[src/rtl/tx_sched_pkg.sv]
// ----------------------------------------------------------------------------
// tx_sched_pkg
// Shared types and defaults for the transmit credit scheduler.
//   fc_type_e : PCIe flow-control class carried with each request / update.
//   state_e   : grant FSM states.
// ----------------------------------------------------------------------------
package tx_sched_pkg;

    typedef enum logic [1:0] {
        FC_P    = 2'd0,
        FC_NP   = 2'd1,
        FC_CPL  = 2'd2,
        FC_RSVD = 2'd3
    } fc_type_e;

    typedef enum logic [1:0] {
        S_IDLE,
        S_GRANT,
        S_BUSY
    } state_e;

    // Number of real credit classes (FC_RSVD has no counters).
    localparam int NUM_FC     = 3;
    localparam int HDR_W_DEF  = 8;
    localparam int DATA_W_DEF = 12;

endpackage

[src/rtl/rr_select.sv]
// ----------------------------------------------------------------------------
// rr_select
// Rotating-priority encoder: returns the first set bit of `elig` found when
// scanning upward from `ptr`, wrapping at N. Purely combinational.
//   elig  : candidate vector
//   ptr   : index with highest priority this cycle
//   sel   : chosen index (0 when nothing is eligible)
//   found : at least one candidate was eligible
// ----------------------------------------------------------------------------
module rr_select #(
    parameter int N  = 4,
    parameter int IW = 2
) (
    input  logic [N-1:0]  elig,
    input  logic [IW-1:0] ptr,
    output logic [IW-1:0] sel,
    output logic          found
);

    int idx;

    // NOTE: every signal driven here gets a default before any conditional
    // assignment, so no path leaves it unassigned and no latch is inferred.
    always_comb begin
        sel   = '0;
        found = 1'b0;
        idx   = 0;
        for (int k = 0; k < N; k++) begin
            idx = int'(ptr) + k;
            if (idx >= N) idx = idx - N;
            if (!found && elig[idx]) begin
                found = 1'b1;
                sel   = IW'(idx);
            end
        end
    end

endmodule

[src/rtl/tx_credit_scheduler.sv]
// ----------------------------------------------------------------------------
// tx_credit_scheduler
// Arbitrates the single TLP-buffer write path between NUM_REQ sources while
// tracking header/data flow-control credits per class (P, NP, CPL).
//   clk, arst          : clock, synchronous active-high reset
//   req/req_type/req_data_cred : per-source pending flag, FC class, data need
//   gnt, gnt_idx, busy : one-hot grant pulse, last granted index, path owned
//   xfer_done          : granted TLP fully written, path released
//   fc_upd_*           : DLL credit return for one class
//   fc_overflow        : pulse when a return saturated a counter
// ----------------------------------------------------------------------------
module tx_credit_scheduler
    import tx_sched_pkg::*;
#(
    parameter int                NUM_REQ   = 4,
    parameter int                HDR_W     = HDR_W_DEF,
    parameter int                DATA_W    = DATA_W_DEF,
    parameter logic [HDR_W-1:0]  INIT_HDR  = HDR_W'(32),
    parameter logic [DATA_W-1:0] INIT_DATA = DATA_W'(256)
) (
    input  logic                        clk,
    input  logic                        arst,
    input  logic [NUM_REQ-1:0]          req,
    input  logic [2*NUM_REQ-1:0]        req_type,
    input  logic [DATA_W*NUM_REQ-1:0]   req_data_cred,
    output logic [NUM_REQ-1:0]          gnt,
    output logic [$clog2(NUM_REQ)-1:0]  gnt_idx,
    output logic                        busy,
    input  logic                        xfer_done,
    input  logic                        fc_upd_valid,
    input  logic [1:0]                  fc_upd_type,
    input  logic [HDR_W-1:0]            fc_upd_hdr,
    input  logic [DATA_W-1:0]           fc_upd_data,
    output logic                        fc_overflow
);

    localparam int IDX_W = $clog2(NUM_REQ);

    state_e             state;
    logic [IDX_W-1:0]   rr_ptr;
    logic [IDX_W-1:0]   sel;
    logic               found;

    logic [HDR_W-1:0]   hdr_avail  [NUM_FC];
    logic [DATA_W-1:0]  data_avail [NUM_FC];
    logic [HDR_W-1:0]   hdr_next   [NUM_FC];
    logic [DATA_W-1:0]  data_next  [NUM_FC];
    logic               sat_any;

    logic [NUM_REQ-1:0] fits;
    logic [NUM_REQ-1:0] is_p;
    logic [NUM_REQ-1:0] elig;
    logic               p_blocked;
    logic [1:0]         sel_type;
    logic [DATA_W-1:0]  sel_cred;

    // Credit check per requester; reserved type never matches a class.
    always_comb begin
        fits = '0;
        is_p = '0;
        for (int i = 0; i < NUM_REQ; i++) begin
            is_p[i] = (req_type[2*i +: 2] == FC_P);
            for (int t = 0; t < NUM_FC; t++) begin
                if (req_type[2*i +: 2] == 2'(t)) begin
                    fits[i] = (hdr_avail[t] != '0) &&
                              (data_avail[t] >= req_data_cred[DATA_W*i +: DATA_W]);
                end
            end
        end
    end

    // A starved posted TLP must not be overtaken by NP/CPL traffic.
    assign p_blocked = |(req & is_p & ~fits);

    always_comb begin
        elig = req & fits & (is_p | {NUM_REQ{~p_blocked}});
        if (state != S_IDLE) elig = '0;
    end

    rr_select #(
        .N  (NUM_REQ),
        .IW (IDX_W)
    ) u_rr_select (
        .elig  (elig),
        .ptr   (rr_ptr),
        .sel   (sel),
        .found (found)
    );

    always_comb begin
        sel_type = '0;
        sel_cred = '0;
        for (int i = 0; i < NUM_REQ; i++) begin
            if (sel == IDX_W'(i)) begin
                sel_type = req_type[2*i +: 2];
                sel_cred = req_data_cred[DATA_W*i +: DATA_W];
            end
        end
    end

    // Return and consumption on the same class combine at W+1 bits; the
    // extra bit flags saturation. Consumption cannot underflow because the
    // granted requester passed the credit check against the same counters.
    logic [HDR_W:0]  hdr_sum;
    logic [DATA_W:0] data_sum;
    logic            upd_hit;
    logic            use_hit;

    always_comb begin
        sat_any  = 1'b0;
        hdr_sum  = '0;
        data_sum = '0;
        upd_hit  = 1'b0;
        use_hit  = 1'b0;
        for (int t = 0; t < NUM_FC; t++) begin
            upd_hit  = fc_upd_valid && (fc_upd_type == 2'(t));
            use_hit  = found && (sel_type == 2'(t));
            hdr_sum  = {1'b0, hdr_avail[t]}
                     + (upd_hit ? {1'b0, fc_upd_hdr} : '0)
                     - (use_hit ? (HDR_W+1)'(1) : '0);
            data_sum = {1'b0, data_avail[t]}
                     + (upd_hit ? {1'b0, fc_upd_data} : '0)
                     - (use_hit ? {1'b0, sel_cred} : '0);
            hdr_next[t]  = hdr_sum[HDR_W]   ? '1 : hdr_sum[HDR_W-1:0];
            data_next[t] = data_sum[DATA_W] ? '1 : data_sum[DATA_W-1:0];
            sat_any = sat_any | hdr_sum[HDR_W] | data_sum[DATA_W];
        end
    end

    // NOTE: state is updated with non-blocking assignments so every register
    // samples the pre-edge values and simulation order cannot matter.
    always_ff @(posedge clk) begin
        if (arst) begin
            state       <= S_IDLE;
            gnt         <= '0;
            gnt_idx     <= '0;
            busy        <= 1'b0;
            fc_overflow <= 1'b0;
            rr_ptr      <= '0;
            // NOTE: the credit arrays are architectural state and must come
            // out of reset at their initial allotment, so they are reset
            // explicitly (unlike a data-path memory would be).
            for (int t = 0; t < NUM_FC; t++) begin
                hdr_avail[t]  <= INIT_HDR;
                data_avail[t] <= INIT_DATA;
            end
        end else begin
            for (int t = 0; t < NUM_FC; t++) begin
                hdr_avail[t]  <= hdr_next[t];
                data_avail[t] <= data_next[t];
            end
            fc_overflow <= sat_any;

            case (state)
                S_IDLE: begin
                    gnt <= '0;
                    if (found) begin
                        state   <= S_GRANT;
                        gnt     <= NUM_REQ'(1) << sel;
                        gnt_idx <= sel;
                        busy    <= 1'b1;
                        rr_ptr  <= (sel == IDX_W'(NUM_REQ - 1)) ? '0 : sel + 1'b1;
                    end
                end
                S_GRANT: begin
                    gnt <= '0;
                    if (xfer_done) begin
                        state <= S_IDLE;
                        busy  <= 1'b0;
                    end else begin
                        state <= S_BUSY;
                    end
                end
                S_BUSY: begin
                    if (xfer_done) begin
                        state <= S_IDLE;
                        busy  <= 1'b0;
                    end
                end
                default: begin
                    state <= S_IDLE;
                    gnt   <= '0;
                    busy  <= 1'b0;
                end
            endcase
        end
    end

endmodule

[config.mk]
export PLATFORM = asap7
export DESIGN_NAME = tx_credit_scheduler
export DESIGN_NICKNAME = d
export VERILOG_FILES = /design/src/rtl/tx_sched_pkg.sv /design/src/rtl/rr_select.sv /design/src/rtl/tx_credit_scheduler.sv
export SDC_FILE = /design/constraint.sdc
export NUM_CORES = 1
export LEC_CHECK = 0
export BUFFER_PORTS_ARGS = -buffer_cell BUFx2_ASAP7_75t_R
export CAP_MARGIN = 0
export CORE_ASPECT_RATIO = 1.5
export CORE_UTILIZATION = 29
export CORNER = TC
export CTS_BUF_LIST = BUFx8_ASAP7_75t_R
export CTS_CLUSTER_DIAMETER = 10
export DETAILED_ROUTE_END_ITERATION = 16
export HOLD_SLACK_MARGIN = 3.0
export PLACE_DENSITY = 0.53
export SYNTH_ARGS = -nofsm -noshare
export SYNTH_HDL_FRONTEND = slang
export SYNTH_HIERARCHICAL = 1
export SYNTH_MINIMUM_KEEP_SIZE = 0
export SYNTH_SLANG_ARGS = --single-unit
[constraint.sdc]
# times in ps, capacitances in fF
create_clock -name clk -period 1195 [get_ports clk]
set_input_delay 239 -clock clk [delete_from_list [all_inputs] [get_ports clk]]
set_output_delay 239 -clock clk [all_outputs]
set_load 1 [all_outputs]
==> results of run 1 <==
==> cell type report <==
cell class,instances,area (um^2),area share (%)
clock buffer,10,1.75,1.04
clock inverter,5,0.394,0.233
inverter,129,5.74,3.40
multi-input combinational,953,116,69.0
sequential,72,21.0,12.4
tap,204,5.95,3.52
timing repair buffer,212,17.6,10.4
==> logic make-up after synthesis <==
kind of cell / count (synthesis)
buffers and inverters: 204
AOI/OAI and AO/OA: 364
DFF: 72
adders and majority gates: 97
xor gates and xnor gates: 128
and+or+nand+nor: 364
==> metrics by stage <==
stage | setup TNS, ps | power, mW | cells | setup WS, ps | hold slack (ps)
3_5_place_dp | -789 | 1.30 | 1569 | -40.1 | 59.4
2_1_floorplan | 0 | 1.10 | 1229 | 0.715 | 56.6
5_1_grt | 0 | 1.41 | 1585 | 0.124 | 63.7
4_1_cts | 0 | 1.36 | 1584 | 18.0 | 60.0
3_3_place_gp | -593 | 1.30 | 1569 | -35.3 | 59.7
6_report | 0 | 1.36 | 1585 | 11.6 | 59.3
==> power groups by stage <==
stage	Clock [mW]	Combinational [mW]	Sequential [mW]
3_3_place_gp	0	1.09	0.207
5_1_grt	0.0632	1.14	0.207
6_report	0.0598	1.10	0.204
2_1_floorplan	0	0.930	0.165
3_5_place_dp	0	1.09	0.207
4_1_cts	0.0607	1.10	0.204
==> timing repair <==
item,CTS,global route
hold endpoints to repair,0,0
setup buffers,0,1
resized for setup,0,1
setup endpoints to repair,0,14
==> flip-flops by register name, indices dropped and copies added, names as in the netlist <==
name and cells:
hdr_avail 24, state 2, rr_ptr 2, fc_overflow 1
gnt 4, busy 1, gnt_idx 2, data_avail 36
==> worst max-delay path by stage <==
| stage | from | endpoint | slack, ps | cells past startpoint |
|---|---|---|---|---|
| CTS | req_data_cred[25] | fc_overflow$_SDFF_PP0_ | 18 | 33 |
| global route | req_data_cred[37] | data_avail[0][11]$_SDFF_PP0_ | 0.1 | 33 |
| finish | req_data_cred[13] | data_avail[0][11]$_SDFF_PP0_ | 12 | 34 |
| floorplan | req_data_cred[12] | data_avail[0][15]$_SDFF_PP0_ | 0.7 | 31 |
| detailed placement | req_data_cred[25] | data_avail[0][11]$_SDFF_PP0_ | -40 | 33 |
| global placement | req_data_cred[25] | fc_overflow$_SDFF_PP0_ | -35 | 33 |
==> per-layer routing <==
metal  up-vias  part of all wire, %  wire, um
M4          54                  6.5       286
M6           5                    0         0
M5           5                  2.7       118
M7           -                 0.25        11
M2        6782                   34      1470
M3         471                   57      2490
M1        4569                    -         -
==> critical path, delay by kind of cell <==
family | cells | cell delay (ps)
AO/OA/AOI/OAI | 16 | 472
XOR/XNOR | 2 | 58
adder cells (fa/ha/maj) | 7 | 245
buffers and inverters | 5 | 104
AND/OR/NAND/NOR | 4 | 101
==> layout by cell type, fill, tap and decap left out, drive strengths merged, types with 31 or more instances in the layout <==
cell	synthesis	routed
DFFHQN	72	72
XNOR2	88	88
AND3	37	37
NAND2	81	81
OR3	38	38
AOI21	33	33
AND2	78	78
OA21	74	74
FA	49	49
MAJ	48	48
XOR2	40	40
INV	129	134
AO222	31	31
OR2	57	57
OA22	47	47
AO22	33	33
AO21	55	55
BUF	75	222
==> reports/metrics.csv, run 1 <==
metric,value,unit
"FF+latch count, synth",72,
Critical R2R Capture,data_avail[0][11]$_SDFF_PP0_,
Reg power frac,15.0,%
reg2reg setup slack,124,ps
Die Footprint,609,um^2
Worst EP required,1238,ps
Final Max Tran Viols,0,
crit-path max cell delay,43,ps
Comb pwr share,80.6,%
outcome,"finished, final reports clean",
Post-Syn Area,149,um^2
total grt overflow,0,
fmax,845,MHz
CTS root buf,BUFx8,
post-synth cell types,47,
NetSw,563,uW
slowest cell on the critical path,MAJx2,
Std-Cell Rows,102,
layout overhead on the synthesized area,13.6,%
endpoints failing setup,0,
"count leader, synth",INVx1,
vias per inst,7.50,
RR Startpoint,data_avail[0][13]$_SDFF_PP0_,
Die Span X,20.5,um
final hold vios,0,
cell count after synthesis,1229,
final period utilization,99.0,%
hold depth,1,
DR WL/cell,2.76,um
CTS buffer count,9,
Final Util,33.3,%
# IOs,94,
largest net degree at the start of global routing,36,
share of the synthesized area in the top cell type,14.1,%
WHS Endpoint,rr_ptr[0]$_SDFFE_PP0P_,
share of layout cells above drive strength 1,53.8,%
RSZ-0062 raised after global routing,no,
post-synthesis sequential area ratio,14.1,%
"top cells by area, synth","DFFHQNx1, XNOR2x2, FAx1",
Post-synth top cells,"INVx1, XNOR2x2, NAND2x1, AND2x2",
drt pass-1 iters,4,
max-cap violations,0,
grt M4 use,1.92,%
Sink Count,72,
Post-DRT Antenna Nets,0,
hold bufs inserted after CTS,0,
minimum clock period,1183,ps
vias in the first global route,11237,
Ys Warns,35,
core region area,507,um^2
Net Sw Frac,41.4,%
GR Util M2,16.5,%
post-synthesis compound-gate area fraction,31.3,%
xor/xnor share of the synthesized area,13.8,%
Initial Util,29.3,%
global-route wire length before repair,6.40,mm
adder-cell share of the synthesized area,11.0,%
clock network fraction of total power,4.4,%
final instance area,169,um^2
mean post-synth cell area,0.121,um^2
Final GP Congestion,0.582,
nets,1512,
Max VDD drop,1.90,mV
simple-gate share of the synthesized area,22.2,%
placed instance area,167,um^2
P per Cell Area,8050,mW/mm^2
busiest grt layer,M3,
CP most frequent cell,MAJx2,
# fillers,2435,
nature of the critical path endpoint,register,
initial DRC count,302,
post-DP HPWL,3.66,mm
H-tree depth,3,
Antenna Cells,0,
critical path type,in -> reg,
prevailing post-synth register cell,DFFHQNx1,
post-route clock skew,4.33,ps
CTS tree,built,
I/O Buffers,93,
die outline height,29.7,um
R2R depth,33,
total routed wirelength,4.38,mm
routed vias,11886,
syn nets,1364,
Tightest Hold Check Type,reg -> reg,
clock slew at the register clock pins of the worst setup and hold paths,17,ps
dominant cell type by area after synthesis,DFFHQNx1,
LEAKAGE,134,nW
crit-path max FO,7,
GRT Util Overall,8.65,%
Hold Path Origin,rr_ptr[0]$_SDFFE_PP0P_,
insertion delay to the later sink of the worst-skew pair,58,ps
number of remaining DRC errors,0,
clk buf depth,2,
grt M3 use,20.7,%
worst slew pin tran,179,ps
CP arrival,1226,ps
Startpoint Class,input port,
Post-synth ARST share,0,%
main combinational cell family by area after synthesis,compound AO/OA/AOI/OAI gates,
Slew HR,44.1,%
Pint,797,uW
Power figures use the tool's default switching activity.
==> run 2, diff against run 1 <==
--- a/config.mk
+++ b/config.mk
@@ -7,6 +7,8 @@
 export LEC_CHECK = 0
 export BUFFER_PORTS_ARGS = -buffer_cell BUFx2_ASAP7_75t_R
 export CAP_MARGIN = 0
+export CELL_PAD_IN_SITES_DETAIL_PLACEMENT = 0
+export CELL_PAD_IN_SITES_GLOBAL_PLACEMENT = 1
 export CORE_ASPECT_RATIO = 1.5
 export CORE_UTILIZATION = 29
 export CORNER = TC
@@ -14,7 +16,8 @@
 export CTS_CLUSTER_DIAMETER = 10
 export DETAILED_ROUTE_END_ITERATION = 16
 export HOLD_SLACK_MARGIN = 3.0
-export PLACE_DENSITY = 0.53
+export PLACE_DENSITY = 0.62
+export SETUP_SLACK_MARGIN = 15.0
 export SYNTH_ARGS = -nofsm -noshare
 export SYNTH_HDL_FRONTEND = slang
 export SYNTH_HIERARCHICAL = 1
==> reports/metrics.csv, run 2 (synthesized netlist as in run 1, its figures left out) <==
metric,value,unit,change
global-route wire length before repair,6.41,mm,about the same
nets,1498,,-0.93%
critical path type,in -> reg,,
CTS buffer count,9,,unchanged
LEAKAGE,132,nW,-1.5%
crit-path max FO,12,,+5
final period utilization,97.1,%,-1.9 points
routed vias,11854,,-0.27%
CP arrival,1204,ps,-22 ps
max reg flops,36,,unchanged
CTS root buf,BUFx8,,
clk buf depth,2,,unchanged
DR WL/cell,2.80,um,+1.3%
endpoints failing setup,0,,unchanged
Final GP Congestion,0.583,,+0.10%
initial DRC count,309,,+2.3%
outcome,"finished, final reports clean",,
Die Span X,20.5,um,unchanged
# fillers,2506,,+2.9%
CTS tree,built,,
"CP delay by family, top",compound AO/OA/AOI/OAI gates,,
minimum clock period,1161,ps,-22.6 ps
GRT Util Overall,8.67,%,+0.028 points
share of layout cells above drive strength 1,53.4,%,-0.40 points
largest net degree at the start of global routing,48,,+33%
WHS,58.8,ps,-0.467 ps
number of remaining DRC errors,0,,unchanged
Buf/Inv on CP,4,,-1
worst slew pin tran,190,ps,+10.8 ps
H-tree depth,3,,unchanged
top flop regs,"data_avail (36), hdr_avail (24), gnt (4)",,
Max VDD drop,1.82,mV,-4.2%
final hold vios,0,,unchanged
post-route clock skew,3.55,ps,-0.778 ps
nature of the critical path endpoint,register,,
Startpoint Class,input port,,
Total Neg Setup Slack,0,ps,unchanged
total grt overflow,0,,unchanged
Biggest register,data_avail,,
crit-path max cell delay,54,ps,+11 ps
Initial Util,29.3,%,unchanged
slowest cell on the critical path,FAx1,,
"most common cell after layout, fill and taps aside",INVx1,,
post-DP HPWL,3.68,mm,+0.58%
I/O Buffers,93,,unchanged
RSZ-0062 raised after global routing,no,,
fmax,861,MHz,+2.0%
Sink Count,72,,unchanged
hold bufs inserted after CTS,0,,unchanged
most frequent cells in the layout,"INVx1, BUFx3, BUFx2",,
core region area,507,um^2,unchanged
Slew HR,40.7,%,-3.4 points
CP most frequent cell,MAJx2,,
Std-Cell Rows,102,,unchanged
layout overhead on the synthesized area,12.7,%,
insertion delay to the later sink of the worst-skew pair,57,ps,about the same
clock slew at the register clock pins of the worst setup and hold paths,17,ps,about the same
Antenna Cells,0,,unchanged
# IOs,94,,unchanged
Die Footprint,609,um^2,unchanged
P per Cell Area,8070,mW/mm^2,+0.23%
Post-DRT Antenna Nets,0,,unchanged
Final Max Tran Viols,0,,unchanged
Tot Pwr,1.35,mW,-0.55%
max-cap violations,0,,unchanged
vias in the first global route,10980,,-2.3%
vias per inst,7.55,,+0.62%
total routed wirelength,4.40,mm,+0.41%
drt pass-1 iters,4,,unchanged
Worst EP required,1238,ps,about the same
die outline height,29.7,um,unchanged
Tightest Hold Check Type,reg -> reg,,
-- run 2: per-layer routing --
metal | GRT usage [%] | routed length, um | share of wire [%] | vias to the layer above
M7 | 0 | 0 | 0 | -
M6 | 0 | 0 | 0 | 0
M5 | 2.01 | 111 | 2.5 | 0
M4 | 1.53 | 237 | 5.4 | 58
M3 | 20.7 | 2530 | 58 | 479
M2 | 17.1 | 1520 | 35 | 6775
M1 | - | - | - | 4542
-- run 2: cell type report --
| type | instances | area (um^2) | share of cell area (%) |
|---|---|---|---|
| Clock buffer | 9 | 1.57 | 0.940 |
| Clock inverter | 6 | 0.437 | 0.261 |
| Inverter | 129 | 5.74 | 3.43 |
| Multi-Input combinational cell | 953 | 116 | 69.5 |
| Sequential cell | 72 | 21.0 | 12.5 |
| Tap cell | 204 | 5.95 | 3.55 |
| Timing Repair Buffer | 198 | 16.4 | 9.79 |
-- run 2: final timing paths --
| kind | startpoint | endpoint | slack [ps] | cells after the start |
|---|---|---|---|---|
| setup reg to reg | data_avail[0][25]$_SDFF_PP0_ | data_avail[0][11]$_SDFF_PP0_ | 147 | 32 |
| setup / recovery | req_data_cred[25] | data_avail[0][11]$_SDFF_PP0_ | 34 | 33 |
| hold / removal | rr_ptr[0]$_SDFFE_PP0P_ | rr_ptr[0]$_SDFFE_PP0P_ | 59 | 1 |
| hold reg to reg | rr_ptr[0]$_SDFFE_PP0P_ | rr_ptr[0]$_SDFFE_PP0P_ | 59 | 1 |
-- run 2: metrics by stage --
step | area [um^2] | setup WS [ps] | std cells | util, %
6_report | 168 | 34.2 | 1571 | 33.0
5_1_grt | 168 | 15.4 | 1571 | 33.0
4_1_cts | 167 | 27.8 | 1563 | 32.9
3_5_place_dp | 165 | -36.4 | 1548 | 32.5
3_3_place_gp | 165 | -37.0 | 1548 | 32.5
2_1_floorplan | 149 | 6.08 | 1229 | -
-- run 2: repair_timing --
action / in CTS / in global routing
setup endpoints to repair: 0 / 17
gates resized for setup: 0 / 3
hold endpoints to repair: 0 / 0
setup buffers: 0 / 8
-- run 2: report_power, final --
group / internal, mW / switching [mW]
combinational: 0.622 / 0.469
clock: 0.0274 / 0.0299
sequential: 0.139 / 0.0652
total: 0.788 / 0.564
==> run 3, diff against run 2 <==
--- a/config.mk
+++ b/config.mk
@@ -5,6 +5,7 @@
 export SDC_FILE = /design/constraint.sdc
 export NUM_CORES = 1
 export LEC_CHECK = 0
+export ABC_AREA = 1
 export BUFFER_PORTS_ARGS = -buffer_cell BUFx2_ASAP7_75t_R
 export CAP_MARGIN = 0
 export CELL_PAD_IN_SITES_DETAIL_PLACEMENT = 0
@@ -16,7 +17,7 @@
 export CTS_CLUSTER_DIAMETER = 10
 export DETAILED_ROUTE_END_ITERATION = 16
 export HOLD_SLACK_MARGIN = 3.0
-export PLACE_DENSITY = 0.62
+export PLACE_DENSITY = 0.63
 export SETUP_SLACK_MARGIN = 15.0
 export SYNTH_ARGS = -nofsm -noshare
 export SYNTH_HDL_FRONTEND = slang
==> reports/metrics.csv, run 3 <==
metric,value,unit,change
Hold Path Origin,gnt[3]$_SDFFE_PP0N_,,
grt M3 use,18.5,%,-2.3 points
worst setup path endpoint,fc_overflow$_SDFF_PP0_,,
CTS tree,built,,
outcome,"finished, final reports clean",,
Final Max Tran Viols,0,,unchanged
insertion delay to the later sink of the worst-skew pair,58,ps,about the same
DP Cell Count,1678,,+8.4%
prevailing post-synth register cell,DFFHQNx1,,
post-synthesis sequential area ratio,14.2,%,+0.067 points
syn nets,1455,,+6.7%
total routed wirelength,4.06,mm,-7.8%
global-route wire length before repair,6.03,mm,-5.8%
Total Neg Setup Slack,0,ps,unchanged
# IOs,94,,unchanged
clock slew at the register clock pins of the worst setup and hold paths,21,ps,+4 ps
CP most frequent cell,AOI21x1,,
clk buf depth,2,,unchanged
RSZ-0062 raised after global routing,yes,,
busiest grt layer,M3,,
"FF+latch count, synth",72,,unchanged
Slew HR,32.6,%,-8.1 points
crit-path max cell delay,53,ps,about the same
minimum clock period,1148,ps,-12.9 ps
R2R depth,41,,+28%
Die Footprint,607,um^2,-0.43%
die outline height,29.7,um,-0.22%
DR WL/cell,2.38,um,-15%
Tightest Hold Check Type,reg -> reg,,
"count leader, synth",INVx1,,
RR Startpoint,data_avail[0][21]$_SDFF_PP0_,,
most frequent cells in the layout,"INVx1, NAND2x1, NOR2x1",,
dominant cell type by area after synthesis,DFFHQNx1,,
CTS root buf,BUFx8,,
worst slew pin tran,216,ps,+26.0 ps
post-route clock skew,5.54,ps,+1.99 ps
total grt overflow,0,,unchanged
hold bufs inserted after CTS,0,,unchanged
CP Launch Point,req_data_cred[12],,
Sink Count,72,,unchanged
Startpoint Class,input port,,
Post-synth ARST share,0,%,unchanged
vias in the first global route,11327,,+3.2%
critical path type,in -> reg,,
CP arrival,1185,ps,-19 ps
top flop regs,"data_avail (36), hdr_avail (24), gnt (4)",,
layout overhead on the synthesized area,15.6,%,
mean post-synth cell area,0.112,um^2,-7.3%
I/O Buffers,93,,unchanged
initial DRC count,241,,-22%
Final Non-Filler Cells,1707,,+8.7%
routed vias,11783,,-0.60%
final period utilization,96.1,%,-1.1 points
endpoints failing setup,0,,unchanged
Post-synth top cells,"INVx1, NAND2x1, NOR2x1, AOI21x1, AND2x2",,
"top cells by area, synth","DFFHQNx1, NAND2x1, NOR2x1",,
post-synth cell types,45,,-4.3%
Worst EP required,1232,ps,-6 ps
GR Util M2,17.0,%,-0.044 points
cell count after synthesis,1320,,+7.4%
share of the synthesized area in the top cell type,14.2,%,+0.067 points
reg2reg setup slack,118,ps,-29 ps
grt M4 use,1.17,%,-0.36 points
nets,1633,,+9.0%
number of remaining DRC errors,0,,unchanged
Biggest register,data_avail,,
# fillers,2591,,+3.4%
drt pass-1 iters,4,,unchanged
final hold vios,0,,unchanged
Std-Cell Rows,102,,unchanged
Ys Warns,35,,unchanged
H-tree depth,3,,unchanged
"most common cell after layout, fill and taps aside",INVx1,,
Final Util,33.8,%,+0.71 points
Critical R2R Capture,fc_overflow$_SDFF_PP0_,,
crit-path max FO,6,,-6
fmax,871,MHz,+1.1%
Post-DRT Antenna Nets,0,,unchanged
Antenna Cells,0,,unchanged
Die Span X,20.4,um,-0.21%
nature of the critical path endpoint,register,,
share of layout cells above drive strength 1,35.2,%,-18 points
vias per inst,6.90,,-8.5%
CTS buffer count,9,,unchanged
GRT Util Overall,8.05,%,-0.62 points
Initial Util,29.2,%,-0.14 points
max-cap violations,0,,unchanged
post-DP HPWL,3.49,mm,-5.2%
core region area,507,um^2,unchanged
Post-Syn Area,148,um^2,-0.47%
max reg flops,36,,unchanged
largest net degree at the start of global routing,32,,-33%
slowest cell on the critical path,XOR2x2,,
Final GP Congestion,0.614,,+5.4%
[run 3: area by class of cell]
cell class	instances	area (um^2)	area share, %
Multi-Input combinational cell	1006	115	67.3
Sequential cell	72	21.0	12.3
Timing Repair Buffer	212	17.8	10.4
Inverter	197	8.89	5.20
Tap cell	204	5.95	3.48
Clock buffer	9	1.57	0.920
Clock inverter	7	0.685	0.400
[run 3: logic make-up after synthesis]
| group | Yosys count | synth area share [%] |
|---|---|---|
| compound gates | 394 | 31.5 |
| xor+xnor | 77 | 8.36 |
| fa+ha+maj | 56 | 7.38 |
| buf+inv | 243 | 8.44 |
| flops | 72 | 14.2 |
| simple gates | 478 | 30.2 |
[run 3: per-stage QoR]
step           setup WS [ps]  hold slack [ps]  instance area (um^2)
2_1_floorplan           17.4             69.2                   148
3_3_place_gp           -30.1             68.6                   167
3_5_place_dp           -36.7             69.0                   167
4_1_cts                 15.2             69.5                   169
5_1_grt                 13.6             71.3                   171
6_report                47.2             69.2                   171
[run 3: worst min-delay path by stage]
stage                                     end  slack (ps)  depth (start not counted)
after floorplan           gnt[0]$_SDFFE_PP0N_          69                          2
after global placement    gnt[3]$_SDFFE_PP0N_          69                          2
after detailed placement  gnt[0]$_SDFFE_PP0N_          69                          2
after CTS                 gnt[0]$_SDFFE_PP0N_          70                          2
after global routing      gnt[0]$_SDFFE_PP0N_          71                          2
final                     gnt[3]$_SDFFE_PP0N_          69                          2
[run 3: metal layers]
layer,vias up,wire length [um]
M1,4623,-
M4,62,224
M6,2,0
M5,2,88
M3,441,2260
M2,6653,1470
M7,-,11
[run 3: critical path, delay by kind of cell]
family	cells	cell delay, ps
adders and majority gates	1	20
and+or+nand+nor	18	341
xor gates and xnor gates	2	89
buffers and inverters	5	121
AOI/OAI and AO/OA	18	363
[run 3: timing repair]
item	CTS	global route
endpoints found under the setup margin	0	43
resized for setup	0	26
setup buffers	0	12
Power of run 3 is left out: the tool's default activity adds up to more than one toggle a clock period on the data nets, which glitch-free logic cannot reach.
